$ cat config.mk
export PLATFORM = asap7
export DESIGN_NAME = craft_sub_cells_serial
export DESIGN_NICKNAME = d
export VERILOG_FILES = /design/src/rtl/craft_sub_cells_serial.sv
export SDC_FILE = /design/constraint.sdc
export NUM_CORES = 1
export LEC_CHECK = 0
export BUFFER_PORTS_ARGS = -buffer_cell BUFx2_ASAP7_75t_R
export CAP_MARGIN = 0
export CORE_ASPECT_RATIO = 0.5
export CORE_MARGIN = 1
export CORE_UTILIZATION = 55
export CORNER = BC
export DETAILED_ROUTE_END_ITERATION = 16
export GPL_TIMING_DRIVEN = 0
export PLACE_DENSITY = 0.83
export SETUP_SLACK_MARGIN = 20.0
export SLEW_MARGIN = 20
export SYNTH_ARGS = -nofsm -noshare
export SYNTH_HDL_FRONTEND = slang
export SYNTH_SLANG_ARGS = --single-unit
$ cat constraint.sdc
# times in ps, capacitances in fF
create_clock -name CLK -period 360 [get_ports CLK]
set_input_delay 36 -clock CLK [delete_from_list [all_inputs] [get_ports CLK]]
set_output_delay 36 -clock CLK [all_outputs]
set_load 2 [all_outputs]
$ cat src/rtl/craft_sub_cells_serial.sv
// craft_sub_cells_serial: serialized SubCells layer of the CRAFT round datapath.
// A 64-bit state is accepted in IDLE and then substituted NIBBLES_PER_CYCLE
// nibbles per clock, starting at nibble 0 (bits [63:60]). The result is held in
// DONE until the downstream stage takes it.
//
// Ports:
//   CLK        rising-edge clock
//   RST        asynchronous, active-high reset
//   in_valid   upstream presents in_state
//   in_ready   block can accept a state (IDLE only, low while RST is high)
//   in_state   64-bit cipher state, nibble 0 = bits [63:60]
//   out_valid  out_state holds the fully substituted state
//   out_ready  downstream accepts out_state
//   out_state  substituted state, straight from the state register
//   busy       high in SUB or DONE
//
// craft_sbox: 4-bit CRAFT S-box (an involution).
//   din   nibble in
//   dout  substituted nibble

module craft_sbox (
    input  logic [3:0] din,
    output logic [3:0] dout
);

    always_comb begin
        case (din)
            4'h0: dout = 4'hc;
            4'h1: dout = 4'ha;
            4'h2: dout = 4'hd;
            4'h3: dout = 4'h3;
            4'h4: dout = 4'he;
            4'h5: dout = 4'hb;
            4'h6: dout = 4'hf;
            4'h7: dout = 4'h7;
            4'h8: dout = 4'h8;
            4'h9: dout = 4'h9;
            4'ha: dout = 4'h1;
            4'hb: dout = 4'h5;
            4'hc: dout = 4'h0;
            4'hd: dout = 4'h2;
            4'he: dout = 4'h4;
            default: dout = 4'h6;
        endcase
    end

endmodule

module craft_sub_cells_serial #(
    parameter int unsigned NIBBLES_PER_CYCLE = 1
) (
    input  logic        CLK,
    input  logic        RST,
    input  logic        in_valid,
    output logic        in_ready,
    input  logic [63:0] in_state,
    output logic        out_valid,
    input  logic        out_ready,
    output logic [63:0] out_state,
    output logic        busy
);

    localparam int unsigned STEPS = 16 / NIBBLES_PER_CYCLE;
    // Counter is kept at least one bit wide so the N=16 build still elaborates.
    localparam int unsigned CW    = (STEPS > 1) ? $clog2(STEPS) : 1;

    generate
        if (!(NIBBLES_PER_CYCLE == 1 || NIBBLES_PER_CYCLE == 2 ||
              NIBBLES_PER_CYCLE == 4 || NIBBLES_PER_CYCLE == 8 ||
              NIBBLES_PER_CYCLE == 16)) begin : g_bad_param
            $error("craft_sub_cells_serial: NIBBLES_PER_CYCLE must be 1, 2, 4, 8 or 16");
        end
    endgenerate

    typedef enum logic [1:0] {
        IDLE,
        SUB,
        DONE
    } fsm_t;

    fsm_t          fsm;
    logic [CW-1:0] cnt;
    logic [63:0]   state_q;
    logic [63:0]   state_next;
    logic          out_valid_q;
    logic          busy_q;

    logic [3:0] sb_in  [NIBBLES_PER_CYCLE];
    logic [3:0] sb_out [NIBBLES_PER_CYCLE];

    // Route the current nibble group through the S-box instances and merge the
    // results back; every other nibble passes through untouched.
    always_comb begin
        int unsigned base;
        base       = 32'(cnt) * NIBBLES_PER_CYCLE;
        state_next = state_q;
        for (int unsigned i = 0; i < NIBBLES_PER_CYCLE; i++) begin
            sb_in[i] = state_q[63 - 4 * (base + i) -: 4];
            state_next[63 - 4 * (base + i) -: 4] = sb_out[i];
        end
    end

    for (genvar g = 0; g < NIBBLES_PER_CYCLE; g++) begin : g_sbox
        craft_sbox u_sbox (
            .din  (sb_in[g]),
            .dout (sb_out[g])
        );
    end

    always_ff @(posedge CLK or posedge RST) begin
        if (RST) begin
            fsm         <= IDLE;
            cnt         <= '0;
            state_q     <= '0;
            out_valid_q <= 1'b0;
            busy_q      <= 1'b0;
        end else begin
            case (fsm)
                IDLE: begin
                    if (in_valid) begin
                        state_q <= in_state;
                        cnt     <= '0;
                        busy_q  <= 1'b1;
                        fsm     <= SUB;
                    end
                end
                SUB: begin
                    state_q <= state_next;
                    if (cnt == CW'(STEPS - 1)) begin
                        cnt         <= '0;
                        out_valid_q <= 1'b1;
                        fsm         <= DONE;
                    end else begin
                        cnt <= cnt + CW'(1);
                    end
                end
                DONE: begin
                    if (out_ready) begin
                        out_valid_q <= 1'b0;
                        busy_q      <= 1'b0;
                        fsm         <= IDLE;
                    end
                end
                default: begin
                    fsm <= IDLE;
                end
            endcase
        end
    end

    // Gated by RST so upstream never sees ready while reset is held.
    assign in_ready  = (fsm == IDLE) && !RST;
    assign out_valid = out_valid_q;
    assign out_state = state_q;
    assign busy      = busy_q;

endmodule

==> flow_metrics.tcl, run 1 <==
set metrics [dict create \
    viasPerCell 7.829 \
    portBuffers 134 \
    core_um2 124.3 \
    power.density_nw_per_um2 29230 \
    first_pass_iters 4 \
    reg2reg_from "cnt[0]" \
    use_m3_pct 24.92 \
    synth_top_area_share_pct 39.01 \
    grt-busiest-layer "M2" \
    grtUsagem2_pct 34.52 \
    ctsRootBufferMaster "BUFx4" \
    die_w_um 17.95 \
    setup_viol 0 \
    cts_buffers 9 \
    synth_cell_types 36 \
    clock.fmax_ghz 3.403 \
    clk_latency_ps 48 \
    track_usage_pct 14.15 \
    antenna_cells 0 \
    die_y_um 9.975 \
    synthTopCellsByArea "DFFASRHQNx1 39%, AO21x1 6.6%, AO221x1 5.6%" \
    drive_gt1_share_pct 38.31 \
    cp-start-kind "flip-flop" \
    grt_pass1_wl_mm 3.107 \
    grt_max_degree 36 \
    grt_pass1_vias 5819 \
    rsz0062_at_grt "no" \
    drtIter0Drc 221 \
    cts_tree "done" \
    tightest_slew_ps 66.51 \
    r2r_setup_slack_ps 66 \
    crit_type "flip-flop to flip-flop" \
    seq_area_frac_synth_pct 39.01 \
    syn_inst 533 \
    fin_cells 815 \
    multi_input_area_um2 35.11 \
    dieArea_um2 179.1 \
    grt-ovfl-total 0 \
    yosys_register_bits 72 \
    power_mw 2.550 \
    hold_class "primary input to flip-flop" \
    post-route-cell-area_um2 87.22 \
    start_util_pct 56.29 \
    min-delay-start "in_state[29]" \
    clk_pin_slew_ps 17 \
    place_inst 798 \
    hpwl_mm 1.586 \
    place_congestion 0.6240 \
    dpl_cell_area_um2 85.19 \
    critPathArrivalTime_ps 328 \
    nets 820 \
    drt-total-wl_mm 2.066 \
    dpl_worst_slack_ps 75.08 \
    end_kind "flip-flop" \
    period_share_pct 81.62 \
    ys.flop_type "DFFASRHQNx1" \
    path_max_fanout 10 \
    skew_ps 3.228 \
    ff2ff_path_depth 9 \
    clock_path_buffers 2 \
    path_cells "INVx2, BUFx4f, OA211x2, OA33x2, AO22x2, NAND2x1, OA21x2, BUFx6f, AO221x2" \
    syn-mean-instance-area_um2 0.1313 \
    grt_use_m4_pct 6.344 \
    max_slew_margin_pct 79.22 \
    wl_per_cell_um 2.535 \
    hold_viol 0 \
    p_leak_nw 45.66 \
    vias 6381 \
    cp_slowest_cell "DFFASRHQNx1" \
    cts.htree.levels 3 \
    yosysWarningCount 1 \
    crit_buf_inv 3 \
    row_count 29 \
    drv_slew 0 \
    cts_sinks 72 \
    post-route-drc-count 0 \
    maxCapViolations 0 \
    peakVddDrop_mv 15.58 \
    whs_endpoint "out_state[29]" \
    finalWorstSetupSlack_ps 66.16 \
    synth-async-reset-ratio_pct 100.0 \
    status "finished, final reports clean" \
    tns_ps 0 \
    critical_path.max_stage_delay_ps 64 \
    required_ps 394 \
    layout_min_cycle_time_ps 293.8 \
    areaGrowthSynthToFinish_pct 24.65 \
    netlist_area_um2 69.97 \
    register_area_um2 27.29 \
    drtAntennaViolNets 0 \
    nFillCells 706 \
    pin_count 135 \
    yosysTopAreaCell "DFFASRHQNx1" \
    critical-path-top-delay-family "compound AO/OA/AOI/OAI gates" \
    r2r-end "out_state[20]" \
    hold_depth 3 \
]
[kinds of logic after synthesis]
logic type | after synthesis | share of synthesized area [%]
flip-flops | 72 | 39.01
other | 1 | 0.06251
adder cells (fa/ha/maj) | 1 | 0.1875
AO/OA/AOI/OAI | 168 | 28.71
AND/OR/NAND/NOR | 167 | 21.28
buffers and inverters | 124 | 10.75
[final cells by class]
class                   instances  area share, %
well taps                      58          1.939
plain buffers                  36          4.196
clock buffers                  15          2.156
multi-input cells             336          40.25
inverters                      88          4.447
clock inverters                 1        0.08358
repair buffers                137          12.02
tie cells                      72          3.611
flip-flops and latches         72          31.29
[power by group]
| group | internal (mW) | switching (mW) | total, mW | leakage [nW] |
|---|---|---|---|---|
| clock network | 0.130 | 0.108 | 0.238 | 1.58 |
| registers | 0.494 | 0.0918 | 0.586 | 8.24 |
| logic | 0.770 | 0.955 | 1.73 | 35.8 |
| total | 1.39 | 1.16 | 2.55 | 45.7 |
[worst register-to-register path, stage delays in order, from the launching register on]
cell,delay (ps)
DFFASRHQNx1,64
INVx2,17
BUFx4f,22
OA211x2,32
OA33x2,32
AO22x2,25
NAND2x1,13
OA21x2,26
BUFx6f,21
AO221x2,31
[through the flow]
stage | hold WS [ps] | util, %
after floorplan | 37.22 | -
after global placement | 37.97 | 68.00
after detailed placement | 38.52 | 68.53
after CTS | 2.141 | 70.16
after global routing | 1.019 | 70.16
final | 2.897 | 70.16
[metal layers]
layer	up-vias	wire [um]
M6	0	4
M3	749	874
M2	3275	677
M1	2233	-
M7	-	0
M4	118	414
M5	6	95
[layout by cell type, fill, tap and decap left out, types with 3 or more instances in the layout]
cell / n
NAND2x1: 43
BUFx2: 158
AOI22x1: 17
INVx1: 86
BUFx4: 9
OR3x1: 13
TIEHIx1: 72
OA21x2: 10
OR4x1: 4
DFFASRHQNx1: 72
AND2x2: 21
AO22x2: 4
AO21x1: 53
AO221x1: 27
OA211x2: 33
OR2x2: 11
BUFx3: 4
AND3x1: 44
NOR2x1: 22
BUFx6f: 7
OA33x2: 3
AND4x1: 7
AO221x2: 8
[cells in the mapped netlist (4+ instances only)]
library cell and n:
AO221x2 8, AO221x1 27, AND2x2 21, NOR2x1 22, AO22x2 4, INVx1 87, OA211x2 33, AOI22x1 17
AND4x1 7, AO21x1 53, OR2x2 11, BUFx6f 7, NAND2x1 43, AND3x1 44, BUFx2 21, OR3x1 13
BUFx3 4, OA21x2 10, DFFASRHQNx1 72, OR4x1 4
[repair_timing]
item                       CTS  global route
setup buffers                0             0
resized for setup            0             0
setup endpoints to repair    0             0
hold buffers                 1             0
hold endpoints to repair     3             0
[state kept, by name, summed over array words and instances (netlist names)]
signal / count
cnt: 4
out_valid: 1
busy: 1
out_state: 64
fsm: 2
[worst max-delay path by stage]
stage,start,end,slack (ps),depth (start not counted)
global placement,RST,in_ready,26,4
floorplan,RST,in_ready,96,2
detailed placement,cnt[0],out_state[27],75,9
global route,cnt[0],out_state[20],62,9
CTS,cnt[0],out_state[27],72,9
finish,cnt[0],out_state[20],66,9
(Power assumes the default switching activity.)
==> inputs of run 2 (changes only) <==
CORE_UTILIZATION = 50   (was 55)
PLACE_DENSITY = 0.79   (was 0.83)
clock period = 250 ps   (was 360 ps; I/O delays follow)
==> run 2 against run 1 <==
  * The flow now finishes with violations (setup timing)
  * Via count grew 8.6%
  * Non-clock buffer count up 66
  * Die area up 8.4%
  * Final area grew 6.8%
  * Clock skew rose by 0.16 ps
  * Cell count up 8.3%
  * Flip-flop and latch count stayed put
  * Total power is 59% higher
  * Maximum frequency up 7.7%
  * Wire length grew 10%
  * Hold slack lost 1.2 ps
==> flow_metrics.tcl, run 2 (synthesized netlist as in run 1, its figures left out) <==
set metrics [dict create \
    status "finished with violations" \
    violations "setup timing" \
    drtAntennaViolNets 0 \
    cts_buffers 9 \
    end_kind "flip-flop" \
    p_leak_nw 50.09 \
    cp-start-kind "flip-flop" \
    first_pass_iters 4 \
    largest_reg_flops 64 \
    hold_viol 0 \
    period_share_pct 109.1 \
    areaGrowthSynthToFinish_pct 33.11 \
    peakVddDrop_mv 19.84 \
    cts_tree "done" \
    wl_m4_um 463 \
    core_um2 135.2 \
    layout_commonest_cell "BUFx2" \
    required_ps 285 \
    die_w_um 18.73 \
    hold_class "primary input to flip-flop" \
    setup_viol 64 \
    post-route-cell-area_um2 93.14 \
    viasPerCell 7.846 \
    pin_count 135 \
    clk_pin_slew_ps 20 \
    dr_wl_m3_um 996 \
    skew_ps 3.392 \
    nets 886 \
    drtIter0Drc 212 \
    path_max_fanout 7 \
    cts.htree.levels 3 \
    drt-m2-wl_um 728 \
    wl_per_cell_um 2.582 \
    layout_min_cycle_time_ps 272.7 \
    critPathArrivalTime_ps 308 \
    tightest_slew_ps 66.78 \
    grt_max_degree 74 \
    max_slew_margin_pct 79.13 \
    maxCapViolations 0 \
    place_congestion 0.6182 \
    ctsRootBufferMaster "BUFx4" \
    hpwl_mm 1.615 \
    track_usage_pct 13.56 \
    drive_gt1_share_pct 43.50 \
    grt-ovfl-total 0 \
    clock.fmax_ghz 3.667 \
    finalWorstSetupSlack_ps -22.73 \
    grt_pass1_wl_mm 3.223 \
    dpl_cell_area_um2 84.72 \
    dpl_worst_slack_ps -28.23 \
    drv_slew 0 \
    clock_path_buffers 2 \
    die_y_um 10.37 \
    rsz0062_at_grt "yes" \
    row_count 30 \
    final_cell_mix "202 x BUFx2, 85 x INVx1, 72 x DFFASRHQNx1, 72 x TIEHIx1, 53 x AO21x1" \
    vias 6928 \
    grt_pass1_vias 5906 \
    antenna_cells 0 \
    post-route-drc-count 0 \
    cts_sinks 72 \
    portBuffers 134 \
    clk_latency_ps 48 \
    power.density_nw_per_um2 43420 \
    crit_type "flip-flop to flip-flop" \
    start_util_pct 51.77 \
    drt-total-wl_mm 2.280 \
    dieArea_um2 194.1 \
]
## run 2: cell count changes in the layout (fill, tap and decap cells not counted), moves of 2 or more
cell,delta
BUFx6f,+12
BUFx2,+44
BUFx3,+8
BUFx8,-2
## run 2: metrics by stage
| step | util, % | hold WS, ps | cells | TNS (ps) | power, mW |
|---|---|---|---|---|---|
| 2_1_floorplan | - | 29.57 | 604 | -81.40 | 2.742 |
| 3_3_place_gp | 62.69 | 38.01 | 798 | -892.3 | 3.295 |
| 3_5_place_dp | 62.69 | 38.33 | 798 | -1005 | 3.321 |
| 4_1_cts | 66.79 | 0.1931 | 862 | -676.8 | 3.746 |
| 5_1_grt | 68.91 | 0.4421 | 883 | -1322 | 4.124 |
| 6_report | 68.91 | 1.747 | 883 | -1109 | 4.044 |
## run 2: final cells by class
type                            instances  area, um2
Clock inverter                          4     0.3353
Tie cell                               72      3.149
Inverter                               88      3.893
Fill cell                             729      42.02
Multi-Input combinational cell        336      35.12
Timing Repair Buffer                  203      16.15
Buffer                                 36      4.141
Sequential cell                        72      27.29
Clock buffer                           12      1.298
Tap cell                               60      1.750
## run 2: path summary, 6_finish.rpt
check | start | endpoint | slack (ps) | cells past startpoint
worst max-delay path | cnt[1] | out_state[28] | -23 | 11
max in group asynchronous | RST | out_state[24] | 150 | 6
worst min register to register | out_state[7] | out_state[7] | 38 | 1
worst min-delay path | in_state[13] | out_state[13] | 2 | 4
min in group asynchronous | RST | out_state[44] | 10 | 4
worst max register to register | cnt[1] | out_state[28] | -23 | 11
## run 2: where the power goes
part	total, mW	internal [mW]	leakage, nW	switching, mW
clock	0.300	0.133	1.24	0.168
sequential	0.837	0.711	8.24	0.126
combinational	2.91	1.40	40.6	1.51
## run 2: timing repair
action                                 in CTS  in global routing
setup buffers                               8                  7
pin swaps                                   4                 16
gates resized for setup                     8                 20
endpoints found under the hold margin      40                 19
hold buffers                               40                  6
setup endpoints to repair                  64                 64
gates cloned                                0                  6
## run 2: worst max-delay path: stages (launching register included)
cell,delay [ps]
DFFASRHQNx1,48
BUFx12,23
NOR2x2,13
BUFx3,16
AO21x1,15
OA33x2,27
AO22x2,20
BUFx6f,14
NAND2x1,11
OA21x2,23
BUFx3,19
AO221x2,25
## run 2: per-layer routing
metal | global-route usage (%) | up-vias | part of all wire [%]
M1 | - | 2365 | -
M2 | 32.63 | 3582 | 32
M3 | 24.87 | 857 | 44
M4 | 5.867 | 122 | 20
M5 | 3.520 | 2 | 4.0
M6 | 0 | 0 | 0
M7 | 0 | - | 0
==> inputs of run 3 (changes only) <==
==> constraint.sdc (replaced) <==
# times in ps, capacitances in fF
create_clock -name CLK -period 250 [get_ports CLK]
set_input_delay 50 -clock CLK [delete_from_list [all_inputs] [get_ports CLK]]
set_output_delay 50 -clock CLK [all_outputs]
set_load 2 [all_outputs]
==> run 3 against run 2 <==
  * The flow still finishes with violations (setup timing)
  * Register-to-register slack improved by 3 ps
  * Die area stayed put
  * Core utilization down 2.5 points
  * Largest cell class unchanged
  * Combinational power up 1%
  * Via count is 3.0% lower
  * Non-clock buffer count down 48
  * Maximum frequency increased by 0.97%
==> flow_metrics.tcl, run 3 (synthesized netlist as in run 1, its figures left out) <==
set metrics [dict create \
    status "finished with violations" \
    violations "setup timing" \
    fin_cells 835 \
    vias 6717 \
    ff2ff_path_depth 10 \
    clock_path_buffers 2 \
    grt-ovfl-total 0 \
    final_cell_mix "153 x BUFx2, 86 x INVx1, 72 x DFFASRHQNx1, 72 x TIEHIx1, 53 x AO21x1" \
    end_kind "flip-flop" \
    cts.htree.levels 3 \
    power_frac_seq_pct 20.2 \
    clk_latency_ps 48 \
    grt_pass1_vias 5823 \
    hold_viol 0 \
    power.density_nw_per_um2 46170 \
    antenna_cells 0 \
    nets 838 \
    r2r_setup_slack_ps -20 \
    clkPwrFrac_pct 8.6 \
    hpwl_mm 1.606 \
    drv_slew 0 \
    drive_gt1_share_pct 40.13 \
    dieArea_um2 194.1 \
    areaGrowthSynthToFinish_pct 28.21 \
    p_sw_mw 1.811 \
    p_comb_share_pct 71.2 \
    cts_hold_buf 0 \
    crit_type "flip-flop to flip-flop" \
    setup_viol 63 \
    rsz0062_at_grt "yes" \
    skew_ps 3.348 \
    r2r-end "out_state[12]" \
    largest_reg_flops 64 \
    dr_wl_m3_um 919 \
    reg2reg_from "cnt[1]" \
    p_leak_nw 48.13 \
    portBuffers 134 \
    die_w_um 18.73 \
    drt-m2-wl_um 706 \
    grt_pass1_wl_mm 3.199 \
    tightest_slew_ps 161.1 \
    drt-total-wl_mm 2.222 \
    first_pass_iters 4 \
    cts_tree "done" \
    max_slew_margin_pct 49.65 \
    sw_frac_of_total_pct 43.73 \
    place_congestion 0.6437 \
    place_inst 798 \
    track_usage_pct 13.47 \
    finalWorstSetupSlack_ps -20.11 \
    hold_class "primary input to async pin" \
    cts_buffers 9 \
    layout_commonest_cell "BUFx2" \
    row_count 30 \
    grt_max_degree 74 \
    pin_count 135 \
    dpl_worst_slack_ps -27.06 \
    core_um2 135.2 \
    tns_ps -1020 \
    clock.fmax_ghz 3.702 \
    cp-start-kind "flip-flop" \
    start_util_pct 51.77 \
    final_core_util_pct 66.38 \
    cts_sinks 72 \
    wl_m4_um 490 \
    maxCapViolations 0 \
    p_int_mw 2.331 \
    viasPerCell 8.044 \
    post-route-drc-count 0 \
    drtIter0Drc 236 \
    peakVddDrop_mv 21.28 \
    wl_per_cell_um 2.661 \
    required_ps 284 \
    path_max_fanout 8 \
    ctsRootBufferMaster "BUFx4" \
    period_share_pct 108.0 \
    drtAntennaViolNets 0 \
    die_y_um 10.37 \
    layout_min_cycle_time_ps 270.1 \
    critPathArrivalTime_ps 304 \
    critPathLaunch "cnt[1]" \
    clk_pin_slew_ps 18 \
]
-- run 3: changes by cell type in the layout (fill, tap and decap cells not counted), sizes merged --
cell,change
BUF,-47
INV,-1
-- run 3: area by class of cell --
class                           count  area [um2]
Tie cell                           72       3.149
Timing Repair Buffer              155       12.26
Multi-Input combinational cell    336       35.24
Fill cell                         728       45.45
Clock inverter                      3      0.2333
Buffer                             36       4.068
Inverter                           88       3.922
Clock buffer                       13       1.793
Sequential cell                    72       27.29
Tap cell                           60       1.750
-- run 3: metrics by stage --
step | power (mW) | cell area [um2] | hold WS (ps)
after detailed placement | 3.303 | 84.75 | 38.41
after floorplan | 2.747 | 73.24 | 37.22
after global routing | 4.218 | 89.71 | 13.49
after global placement | 3.287 | 84.75 | 38.14
final | 4.142 | 89.71 | 15.06
after CTS | 3.916 | 88.92 | 15.80
-- run 3: how the worst max path moves through the flow --
stage / endpoint / slack [ps] / cells after the start
6_report: out_state[12] / -20 / 10
5_1_grt: out_state[23] / -21 / 10
4_1_cts: out_state[56] / -11 / 10
3_5_place_dp: out_state[28] / -27 / 9
3_3_place_gp: out_state[12] / -27 / 9
2_1_floorplan: out_state[13] / -4 / 9
-- run 3: per-layer routing --
layer / track usage (%) / part of all wire (%) / up-vias
M7: 0 / 0 / -
M6: 0 / 0.045 / 0
M5: 3.286 / 4.6 / 6
M4: 6.335 / 22 / 139
M3: 23.95 / 41 / 861
M2: 33.05 / 32 / 3442
M1: - / - / 2269
-- run 3: power groups by stage --
stage	clock [mW]	sequential [mW]	combinational (mW)
floorplan	0	0.835	1.91
global placement	0	0.852	2.44
detailed placement	0	0.853	2.45
CTS	0.354	0.834	2.73
global route	0.366	0.845	3.01
finish	0.356	0.836	2.95
-- run 3: critical path, stage by stage (launching register included) --
cell	delay, ps
DFFASRHQNx1	48
BUFx12	26
NOR2x2	16
BUFx6f	19
AND2x2	18
OA31x2	22
AO22x2	21
OA21x2	17
OA21x2	22
BUFx6f	16
AO221x2	25
-- run 3: what timing repair did --
item	4_1_cts	5_1_grt
pin swaps	14	11
resized for setup	20	15
setup endpoints to repair	65	65
setup buffers	14	1
cloned	3	3
